===== src/rtl/rv16_pkg.sv =====
// Shared types for the rv16 operand dispatch slice.
// Opcode names, slot states and the issued packet layout.
package rv16_pkg;

    localparam int RV16_DATA   = 16;
    localparam int RV16_OPCODE = 4;
    localparam int RV16_RD_W   = 3;
    localparam int RV16_NUM_FU = 7;

    typedef enum logic [RV16_OPCODE-1:0] {
        OP_ADD = 4'd0,
        OP_SUB = 4'd1,
        OP_MUL = 4'd2,
        OP_DIV = 4'd3,
        OP_XOR = 4'd4,
        OP_AND = 4'd5,
        OP_OR  = 4'd6
    } op_e;

    typedef enum logic {
        SLOT_EMPTY = 1'b0,
        SLOT_FULL  = 1'b1
    } slot_state_e;

    typedef struct packed {
        logic [RV16_DATA-1:0] rs1;
        logic [RV16_DATA-1:0] rs2;
        logic [RV16_RD_W-1:0] rd;
    } pkt_t;

endpackage


===== src/rtl/rv16_fu_slot.sv =====
// One-entry EMPTY/FULL holding register for a single FU channel.
// Data flops are cleared whenever the slot empties, so outputs read zero.
module rv16_fu_slot
    import rv16_pkg::*;
#(
    parameter int W = 35
) (
    input  logic         clk,
    input  logic         rst,
    input  logic         flush,
    input  logic         load,
    input  logic         fu_ready,
    input  logic [W-1:0] load_data,
    output logic         fu_valid,
    output logic [W-1:0] fu_data
);

    slot_state_e state;

    always_ff @(posedge clk) begin
        if (rst || flush) begin
            state   <= SLOT_EMPTY;
            fu_data <= '0;
        end else if (load) begin
            state   <= SLOT_FULL;
            fu_data <= load_data;
        end else if (state == SLOT_FULL && fu_ready) begin
            state   <= SLOT_EMPTY;
            fu_data <= '0;
        end
    end

    assign fu_valid = (state == SLOT_FULL);

endmodule


===== src/rtl/rv16_fu_dispatch.sv =====
// Registered operand dispatch to NUM_FU functional-unit channels.
// Optional per-channel handshake counters: define RV16_DISPATCH_PERF_EN.
module rv16_fu_dispatch
    import rv16_pkg::*;
#(
    parameter int DATA   = RV16_DATA,
    parameter int OPCODE = RV16_OPCODE,
    parameter int RD_W   = RV16_RD_W,
    parameter int NUM_FU = RV16_NUM_FU
) (
    input  logic                   clk,
    input  logic                   rst,
    input  logic                   issue_valid,
    output logic                   issue_ready,
    input  logic [OPCODE-1:0]      issue_opcode,
    input  logic [DATA-1:0]        issue_rs1,
    input  logic [DATA-1:0]        issue_rs2,
    input  logic [RD_W-1:0]        issue_rd,
    input  logic                   flush,
    output logic [NUM_FU-1:0]      fu_valid,
    input  logic [NUM_FU-1:0]      fu_ready,
    output logic [NUM_FU*DATA-1:0] fu_rs1,
    output logic [NUM_FU*DATA-1:0] fu_rs2,
    output logic [NUM_FU*RD_W-1:0] fu_rd,
    output logic                   illegal_op
`ifdef RV16_DISPATCH_PERF_EN
   ,output logic [NUM_FU*16-1:0]   perf_cnt
`endif
);

    localparam int W = 2*DATA + RD_W;

    logic              legal;
    logic              sel_ready;
    logic              accept;
    logic [NUM_FU-1:0] load;
    logic [W-1:0]      issue_data;
    logic [W-1:0]      slot_data [NUM_FU];

    always_comb begin
        legal     = 1'b0;
        sel_ready = 1'b0;
        load      = '0;
        for (int k = 0; k < NUM_FU; k++) begin
            if (int'(issue_opcode) == k) begin
                legal     = 1'b1;
                sel_ready = ~fu_valid[k] | fu_ready[k];
                load[k]   = accept;
            end
        end
    end

    // Out-of-range opcodes are always taken so they can be dropped and flagged.
    assign issue_ready = ~flush & (~legal | sel_ready);
    assign accept      = issue_valid & issue_ready;
    assign issue_data  = {issue_rs1, issue_rs2, issue_rd};

    always_ff @(posedge clk) begin
        if (rst) begin
            illegal_op <= 1'b0;
        end else begin
            illegal_op <= accept & ~legal;
        end
    end

    for (genvar k = 0; k < NUM_FU; k++) begin : g_slot
        rv16_fu_slot #(
            .W (W)
        ) u_slot (
            .clk       (clk),
            .rst       (rst),
            .flush     (flush),
            .load      (load[k]),
            .fu_ready  (fu_ready[k]),
            .load_data (issue_data),
            .fu_valid  (fu_valid[k]),
            .fu_data   (slot_data[k])
        );

        assign fu_rs1[k*DATA +: DATA] = slot_data[k][W-1 -: DATA];
        assign fu_rs2[k*DATA +: DATA] = slot_data[k][RD_W +: DATA];
        assign fu_rd[k*RD_W +: RD_W]  = slot_data[k][RD_W-1:0];
    end

`ifdef RV16_DISPATCH_PERF_EN
    for (genvar k = 0; k < NUM_FU; k++) begin : g_perf
        logic [15:0] cnt;

        always_ff @(posedge clk) begin
            if (rst) begin
                cnt <= '0;
            end else if (fu_valid[k] && fu_ready[k] && cnt != 16'hFFFF) begin
                cnt <= cnt + 16'd1;
            end
        end

        assign perf_cnt[k*16 +: 16] = cnt;
    end
`endif

endmodule


===== config.mk =====
export PLATFORM = ihp-sg13g2
export DESIGN_NAME = rv16_fu_dispatch
export DESIGN_NICKNAME = d
export VERILOG_FILES = /design/src/rtl/rv16_pkg.sv /design/src/rtl/rv16_fu_slot.sv /design/src/rtl/rv16_fu_dispatch.sv
export SDC_FILE = /design/constraint.sdc
export NUM_CORES = 1
export LEC_CHECK = 0
export ABC_AREA = 1
export BUFFER_PORTS_ARGS = -buffer_cell sg13g2_buf_4
export CAP_MARGIN = 0
export CORE_UTILIZATION = 54
export CTS_CLUSTER_SIZE = 5
export DETAILED_ROUTE_END_ITERATION = 10
export MAX_ROUTING_LAYER = Metal4
export PLACE_DENSITY = 0.82
export SLEW_MARGIN = 25
export SYNTH_ARGS = -nofsm -noshare
export SYNTH_HDL_FRONTEND = slang
export SYNTH_SLANG_ARGS = --single-unit

===== constraint.sdc =====
create_clock -name clk -period 1.55 [get_ports clk]
set_input_delay 0.2325 -clock clk [delete_from_list [all_inputs] [get_ports clk]]
set_output_delay 0.2325 -clock clk [all_outputs]
set_load 0.1 [all_outputs]

==> results of run 1 <==
==> how the worst max path moves through the flow <==
| stage | start | end | slack [ns] | depth (start not counted) |
|---|---|---|---|---|
| 3_5_place_dp | issue_opcode[2] | g_slot[0].u_slot.fu_data[33] | -0.19 | 15 |
| 3_3_place_gp | issue_opcode[1] | g_slot[5].u_slot.fu_data[25] | -0.05 | 15 |
| 4_1_cts | g_slot[0].u_slot.fu_valid | g_slot[4].u_slot.fu_data[8] | 0.007 | 14 |
| 6_report | g_slot[5].u_slot.fu_valid | g_slot[1].u_slot.fu_data[2] | -0.02 | 12 |
| 5_1_grt | g_slot[2].u_slot.fu_valid | g_slot[1].u_slot.fu_data[2] | -0.08 | 12 |
| 2_1_floorplan | issue_opcode[0] | issue_ready | 0.09 | 9 |
==> synth_stat cells, drive strengths merged <==
cell type / instances
nand3: 356
dfrbpq: 253
a21oi: 252
buf: 162
nand2: 128
nand2b: 40
inv: 16
nor2: 10
nor2b: 3
and2: 2
nor3: 2
or2: 1
tiehi: 1
==> through the flow <==
| stage | util | cell area (um^2) | total power [mW] |
|---|---|---|---|
| floorplan | - | 22900 | 9.25 |
| global placement | 0.743 | 28200 | 9.49 |
| detailed placement | 0.743 | 28200 | 9.49 |
| CTS | 0.815 | 31000 | 17.4 |
| global route | 0.823 | 31300 | 17.7 |
| finish | 0.823 | 31300 | 17.4 |
==> per-layer routing <==
metal	vias to the layer above	track usage	part of all wire
Metal1	5543	-	-
Metal2	5519	0.374	0.51
Metal3	530	0.229	0.43
Metal4	0	0.00482	0.053
Metal5	-	-	0
==> sequential cells by signal, summed over array words and instances (netlist names) <==
signal                  count
g_slot.u_slot.fu_data     245
g_slot.u_slot.fu_valid      7
illegal_op                  1
==> power by group through the flow <==
stage / registers, mW / clock network (mW) / logic (mW)
2_1_floorplan: 8.99 / 0 / 0.267
3_3_place_gp: 8.94 / 0 / 0.542
3_5_place_dp: 8.94 / 0 / 0.548
4_1_cts: 8.88 / 7.94 / 0.555
5_1_grt: 8.87 / 8.20 / 0.637
6_report: 8.88 / 7.95 / 0.595
==> cell families after synthesis <==
family / after synthesis / synth area share
other: 1 / 0.000344
AO/OA/AOI/OAI: 252 / 0.108
AND/OR/NAND/NOR: 542 / 0.222
flip-flops: 253 / 0.587
buffers and inverters: 178 / 0.0822
==> what timing repair did <==
| action | 4_1_cts | 5_1_grt |
|---|---|---|
| gates resized for setup | 1 | 40 |
| setup endpoints to repair | 5 | 187 |
| setup buffers | 0 | 10 |
| pin swaps | 0 | 13 |
==> area by class of cell <==
cell class	instances	area [um^2]
clock buffer	65	2750
multi-input combinational	794	7060
sequential	253	12400
tie	253	1840
clock inverter	1	7.26
timing repair buffer	530	7130
inverter	16	105
fill	1352	6740
==> reports/results.ini, run 1 <==
[global_route]
grt_overflow=0
grt_max_degree=9
grt_use_total=0.205
grt_pass1_wl_mm=91.7
grt_pass1_vias=11500
antenna_found_initial=0

[worst_setup_path]
crit_buf_inv=3
cp.required_ns=1.72
cpMostUsedCell=nor2_2
slowest_stage=dfrbpq_1
cpPeakStageDelay_ns=0.19
worstSetupPathType=flop to flop
r2r-end=g_slot[1].u_slot.fu_data[2]
crit_fanout=8
startpoint_type=flop
cp.arrival_ns=1.75
cp_top_family=simple AND/OR/NAND/NOR gates
r2r_start=g_slot[5].u_slot.fu_valid
r2r_cells=12
end_kind=flop
rrSetupSlack_ns=-0.02
path_cells=nor2b_2, nor2_2, nor2_2, nand2_2, nor2_2, nor3_2, inv_2, nor2b_2, buf_4, buf_2, nand3_1, a21oi_1

[drt]
wirelength_mm=62.6
drtAntennaViolNets=0
num_vias=11600
viasPerCell=6.06
drc_errors=0
wl_per_cell_um=32.8
drtIter0Drc=813
wl_metal3_mm=27.2
first_pass_iters=5
wl_metal2_mm=32.1
wl_metal4_mm=3.35

[pwr]
clkPwrFrac=0.456
max-vdd-ir-drop_v=0.0121
switching_share=0.158
pwr-share-seq=0.510
power_leakage_nw=716
comb_power_share=0.034
p_int_mw=14.7
p_per_area_mw_per_mm2=557
switching_power_mw=2.76

[timing]
period_share=1.01
setup_tns_ns=-0.0230
grt_setup_unrepaired=true
setup_viol_count_final=1
hold_ws_ns=0.0663
tightest_slew_ns=0.358
fin_skew_ns=0.00839
clock.fmax_mhz=636
finalCriticalPeriod_ns=1.57
slew_viol_final=0
setup_ws_ns=-0.0230
drv_fanout=0
final-hold-violation-count=0
slew_headroom=0.857

[job]
maxCapViolCount=0

[cts]
clockBufferDepth=3
root_buffer=buf_8
insertion_delay_ns=0.33
clkSinkCount=253
cts_tree=done
cts_buffers=60
clk_pin_slew_ns=0.02
ctsHoldBuffers=0
h-tree-depth=3

[die]
fp.dieH_um=233
rows=51
die_x_um=233
ioPinCount=304
tap_cells=0
initial_utilization=0.555
dieArea_mm2=0.0542
core_mm2=0.0380

[cells_and_area]
synthToLayoutAreaGrowth_pct=48.2
final_cell_mix=nand3_1, buf_4, tiehi
mostFrequentLayoutCell=nand3_1
drive_gt1_frac=0.260
stdcell_count=1912
n_antenna_cell=0
nets=1958

[synthesis]
yosysTopAreaCellShare=0.587
synth_area_leaders=dfrbpq_1, nand3_1, a21oi_1
synth.avg_cell_area_um2=17.2
synth_cell_types=23
syn_area_mm2=0.0211
syn-instance-count=1226
yosysSeqAreaShare=0.587
ys_ff_latch=253
yosys_warnings=1
yosysTopAreaCell=dfrbpq_1

[placed_design]
dpl.hpwl_mm=46.8
numPortBuffers=303
dp_slack_ns=-0.187
dp.cells=1839
gp_congestion=0.737

[hold_path]
hold_depth=2
hold_class=input port to flop
hp-start=rst
min_to=illegal_op

[outcome]
status=complete, but fails checks
violations=negative setup slack

No activity file was read; power rests on OpenSTA's default activity.
==> run 2: changes to the inputs <==
==> constraint.sdc (replaced) <==
create_clock -name clk -period 1.55 [get_ports clk]
set_input_delay 0.0775 -clock clk [delete_from_list [all_inputs] [get_ports clk]]
set_output_delay 0.0775 -clock clk [all_outputs]
set_load 0.1 [all_outputs]
==> run 2 against run 1 <==
Effect of this change:
- the run still ends with negative setup slack unresolved
- die area unchanged
- flip-flop and latch count unchanged
- power up 0.65%
- clock power up 0.9%
- global-route usage up 0.68 points
- clock skew up 0.0012 ns
- utilization up 0.42 points
- register-to-register slack about the same
- combinational power up 8.4%
- critical path type unchanged
- highest routed layer unchanged
==> reports/results.ini, run 2 (synthesis results as in run 1) <==
[pwr]
max-vdd-ir-drop_v=0.0177
p_per_area_mw_per_mm2=558
power_leakage_nw=708

[cells_and_area]
multi_input_comb_area_mm2=0.00710
final_util=0.827
area.sequential_mm2=0.0124
n_fill_cell=1342
n_antenna_cell=0
final_cell_mix=nand3_1, buf_4, tiehi
synthToLayoutAreaGrowth_pct=49.0
nets=1986
top_register=g_slot.u_slot.fu_data
largest_reg_flops=245
drive_gt1_frac=0.251
mostFrequentLayoutCell=nand3_1

[hold_path]
hold_class=input port to flop

[timing]
finalCriticalPeriod_ns=1.56
slew_viol_final=0
grt_setup_unrepaired=true
fin_skew_ns=0.00957
period_share=1.01
drv_fanout=0
slew_headroom=0.871
setup_ws_ns=-0.0117
clock.fmax_mhz=640
final-hold-violation-count=0
setup_tns_ns=-0.0117
tightest_slew_ns=0.323
setup_viol_count_final=1

[worst_setup_path]
end_kind=flop
slowest_stage=dfrbpq_2
r2r-end=g_slot[2].u_slot.fu_data[5]
cp.arrival_ns=1.75
cpMostUsedCell=nand2_2
rrSetupSlack_ns=-0.01
cp.required_ns=1.73
cpPeakStageDelay_ns=0.20
critPathLaunch=g_slot[1].u_slot.fu_valid
path_cells=nand2_2, nand2_1, nand2_2, nand2_2, nand2_2, nor2_2, nor3_2, buf_2, nand2b_1, buf_8, buf_16, buf_8, nand2b_1, a21oi_1
startpoint_type=flop
r2r_start=g_slot[1].u_slot.fu_valid
worstSetupPathType=flop to flop
r2r_cells=14
crit_fanout=7
crit_path_end=g_slot[2].u_slot.fu_data[5]

[cts]
cts_tree=done
clkSinkCount=253
clk_pin_slew_ns=0.02
h-tree-depth=3
cts_buffers=60
clockBufferDepth=3
root_buffer=buf_8
insertion_delay_ns=0.33

[global_route]
grt_use_total=0.212
grt_max_degree=9
grt_pass1_vias=11600
antenna_found_initial=0
grt_pass1_wl_mm=94.4
grt_overflow=0

[drt]
drtAntennaViolNets=0
top_layer_used=Metal4
wl_metal4_mm=4.01
drc_errors=0
wirelength_mm=65.0
wl_metal2_mm=32.7
wl_metal3_mm=28.3
num_vias=11800
first_pass_iters=5
wl_per_cell_um=33.5
viasPerCell=6.07
drtIter0Drc=895

[placed_design]
dpl.hpwl_mm=46.1
gp_congestion=0.737
numPortBuffers=303

[outcome]
violations=negative setup slack
status=complete, but fails checks

[die]
ioPinCount=304
initial_utilization=0.555
die_x_um=233
core_mm2=0.0380
fp.dieH_um=233
rows=51
tap_cells=0
dieArea_mm2=0.0542

[job]
maxCapViolCount=0

-- run 2: cell types whose count changed in the layout (fill, tap and decap cells not counted), sizes merged --
cell,previous run,this run
dlygate4sd3,0,40
buf,595,583
-- run 2: routing by layer --
| layer | vias to the layer above | GRT usage |
|---|---|---|
| Metal1 | 5593 | - |
| Metal2 | 5609 | 0.383 |
| Metal3 | 581 | 0.235 |
| Metal4 | 0 | 0.0114 |
| Metal5 | - | - |
-- run 2: critical path, delay by kind of cell (launching register included) --
family	cells	cell delay (ns)
AO/OA/AOI/OAI	1	0.12
buffers and inverters	4	0.43
flip-flops	1	0.20
AND/OR/NAND/NOR	9	0.68
-- run 2: final cells by class --
class,instances,share of cell area
Multi-Input combinational cell,794,0.226
Tie cell,253,0.0584
Clock buffer,65,0.0875
Inverter,16,0.00335
Sequential cell,253,0.394
Timing Repair Buffer,558,0.231
Clock inverter,1,0.000231
-- run 2: how the worst min path moves through the flow --
stage,end,from,slack [ns],depth (start not counted)
floorplan,illegal_op,rst,0.14,1
global placement,illegal_op,rst,0.25,2
detailed placement,illegal_op,rst,0.24,2
CTS,illegal_op,flush,0.002,4
global route,illegal_op,flush,0.03,4
finish,g_slot[5].u_slot.fu_valid,fu_ready[5],0.04,4
-- run 2: timing repair --
action	CTS	global route
gates resized for setup	13	59
pin swaps	3	14
setup endpoints to repair	90	224
hold buffers	39	1
hold endpoints to repair	226	1
setup buffers	8	6
-- run 2: power breakdown --
part	internal [mW]	switching, mW	total [mW]
clock	5.62	2.39	8.02
sequential	8.87	0.00704	8.88
combinational	0.210	0.435	0.645
-- run 2: metrics by stage --
step                hold WS (ns)  setup slack [ns]  instances  area, um^2  total power [mW]
floorplan                  0.136             0.309       1478       22900              9.25
global placement           0.252           -0.0135       1820       27600              9.46
detailed placement         0.236            -0.112       1820       27600              9.47
CTS                      0.00214           0.00221       1933       31100              17.4
global route              0.0262           -0.0367       1940       31500              17.8
finish                    0.0393           -0.0117       1940       31500              17.5
==> run 3: changes to the inputs <==
--- a/config.mk
+++ b/config.mk
@@ -8,12 +8,13 @@
 export ABC_AREA = 1
 export BUFFER_PORTS_ARGS = -buffer_cell sg13g2_buf_4
 export CAP_MARGIN = 0
-export CORE_UTILIZATION = 54
-export CTS_CLUSTER_SIZE = 5
+export CORE_UTILIZATION = 56
+export CTS_CLUSTER_SIZE = 4
 export DETAILED_ROUTE_END_ITERATION = 10
 export MAX_ROUTING_LAYER = Metal4
-export PLACE_DENSITY = 0.82
+export PLACE_DENSITY = 0.83
 export SLEW_MARGIN = 25
 export SYNTH_ARGS = -nofsm -noshare
 export SYNTH_HDL_FRONTEND = slang
+export SYNTH_HIERARCHICAL = 1
 export SYNTH_SLANG_ARGS = --single-unit
==> run 3 against run 2 <==
Effect of this change:
- the run ends with max-fanout violations unresolved
- critical path depth rose by 1
- combinational power fell by 3%
- utilization shrank 6.1 points
- synthesized cell count is 2.8% lower
- non-clock buffer count is 40 lower
- first-iteration DRC count decreased by 18%
- largest power group is now clock
==> reports/results.ini, run 3 <==
[drt]
viasPerCell=5.72
drtAntennaViolNets=0
first_pass_iters=5
wirelength_mm=62.0
wl_per_cell_um=31.9
drtIter0Drc=730
num_vias=11100
drc_errors=0

[timing]
grt_setup_unrepaired=true
clock.fmax_mhz=661
final-hold-violation-count=0
finalCriticalPeriod_ns=1.51
fin_skew_ns=0.00891
setup_tns_ns=0
drv_fanout=1
slew_headroom=0.882
tightest_slew_ns=0.296
slew_viol_final=0
setup_viol_count_final=0
period_share=0.976

[worst_setup_path]
end_kind=flop
cpMostUsedCell=nand2_2
rrSetupSlack_ns=0.04
r2r_start=g_slot[3].u_slot/fu_valid
r2r_cells=15
cp.arrival_ns=1.77
crit_fanout=8
worstSetupPathType=flop to flop
cp.required_ns=1.81
crit_buf_inv=5
startpoint_type=flop
cpPeakStageDelay_ns=0.19
path_cells=inv_1, nor2_2, nand2_1, nand2_1, nand2_2, nor2_2, nand2_2, nand3_1, buf_4, nor3_2, buf_8, buf_8, buf_2, nand2_2, a21oi_2
cp_top_family=simple AND/OR/NAND/NOR gates
slowest_stage=dfrbpq_2
r2r-end=g_slot[3].u_slot/fu_data[2]

[hold_path]
hp-start=fu_ready[4]
min_to=g_slot[4].u_slot/fu_data[30]
hold_class=input port to flop
hold_depth=4

[job]
maxCapViolCount=0

[pwr]
p_per_area_mw_per_mm2=597
max-vdd-ir-drop_v=0.0350
power_mw=19.9
power_leakage_nw=965

[global_route]
grt_pass1_vias=11100
grt_use_total=0.186
grt_pass1_wl_mm=90.3
grt_overflow=0
antenna_found_initial=0
grt_max_degree=17

[cells_and_area]
nets=1982
mostFrequentLayoutCell=buf_4
drive_gt1_frac=0.367
final_cell_mix=buf_4, tiehi, nand2_1
largest_reg_flops=245
final_util=0.766
n_antenna_cell=0
top_register=g_slot.u_slot/fu_data
synthToLayoutAreaGrowth_pct=35.4

[placed_design]
dpl.hpwl_mm=45.8
gp_congestion=0.690
numPortBuffers=303

[synthesis]
yosys_warnings=10
synth_cell_types=19
syn-instance-count=1192
yosysTopAreaCell=dfrbpq_1
yosysTopAreaCellShare=0.505
synth_commonest_cells=nand2_1, dfrbpq_1, nand3_1, a21oi_2, buf_16
ys_ff_latch=253
synth_compound_area_frac=0.138
synth-xor-area-share=0
synth_area_leaders=dfrbpq_1, buf_16, a21oi_2
muxShareOfSynthArea=0
synth_comb_area_leader=simple AND/OR/NAND/NOR gates
yosysSeqAreaShare=0.505
syn_area_mm2=0.0246
synth.avg_cell_area_um2=20.6
synth-simple-area-share=0.185
ys.flop_type=dfrbpq_1
synth.most_common_cell=nand2_1

[die]
fp.dieH_um=244
ioPinCount=304
die_x_um=244
rows=55
initial_utilization=0.566
dieArea_mm2=0.0597
core_mm2=0.0434
tap_cells=0

[cts]
h-tree-depth=4
clkSinkCount=253
cts_tree=done
root_buffer=buf_8
cts_buffers=81
insertion_delay_ns=0.39
clockBufferDepth=3
clk_pin_slew_ns=0.02

[outcome]
status=complete, but fails checks
violations=max-fanout violations

==> run 3: worst max-delay path by stage <==
stage                                         to  slack [ns]  depth (start not counted)                 startpoint
global route         g_slot[2].u_slot/fu_data[7]       -0.02                         16  g_slot[3].u_slot/fu_valid
detailed placement  g_slot[6].u_slot/fu_data[13]       -0.11                         14            issue_opcode[0]
global placement    g_slot[1].u_slot/fu_data[25]       0.001                         15            issue_opcode[1]
CTS                  g_slot[6].u_slot/fu_data[0]       -0.06                         13  g_slot[2].u_slot/fu_valid
floorplan           g_slot[0].u_slot/fu_data[21]        0.11                         12  g_slot[4].u_slot/fu_valid
finish               g_slot[3].u_slot/fu_data[2]        0.04                         15  g_slot[3].u_slot/fu_valid
==> run 3: metrics by stage <==
stage          setup WS, ns  area (um^2)  cells  hold WS [ns]
5_1_grt             -0.0181        33300   1944        0.0808
2_1_floorplan         0.111        26400   1437         0.134
4_1_cts             -0.0613        33000   1940       -0.0958
6_report             0.0377        33300   1944        0.0809
3_3_place_gp        0.00112        28600   1808         0.240
3_5_place_dp         -0.106        28600   1808         0.245
==> run 3: tightest hold or removal path: cells and delay by family <==
family,cells,cell delay (ns)
buf+inv,1,0.07
compound gates,1,0.06
simple gates,2,0.21
==> run 3: final cells by class <==
type                    count  area (um^2)
flip-flops and latches    253        12400
repair buffers            518         6900
tie cells                 253         1840
clock inverters             2         12.7
inverters                  23          332
multi-input cells         802         8040
clock buffers              93         3740
fillers                  1675        10100
==> run 3: what timing repair did <==
item,4_1_cts,5_1_grt
endpoints found under the setup margin,24,211
endpoints found under the hold margin,246,7
pin swaps,0,5
hold buffers,37,1
setup buffers,0,3
resized for setup,1,49
==> run 3: cells by family after synthesis <==
group	after synthesis
other cells	8
flops	253
compound gates	253
buf+inv	129
simple gates	549
==> run 3: per-layer routing <==
layer / up-vias / routed length [um] / GRT usage
Metal4: 0 / 2500 / 0.00292
Metal5: - / 0 / -
Metal1: 5527 / - / -
Metal3: 350 / 26100 / 0.201
Metal2: 5234 / 33400 / 0.351
==> run 3: power by group <==
| part | switching (mW) | internal [mW] |
|---|---|---|
| Combinational | 0.430 | 0.195 |
| Clock | 2.74 | 7.61 |
| Sequential | 0.00676 | 8.88 |
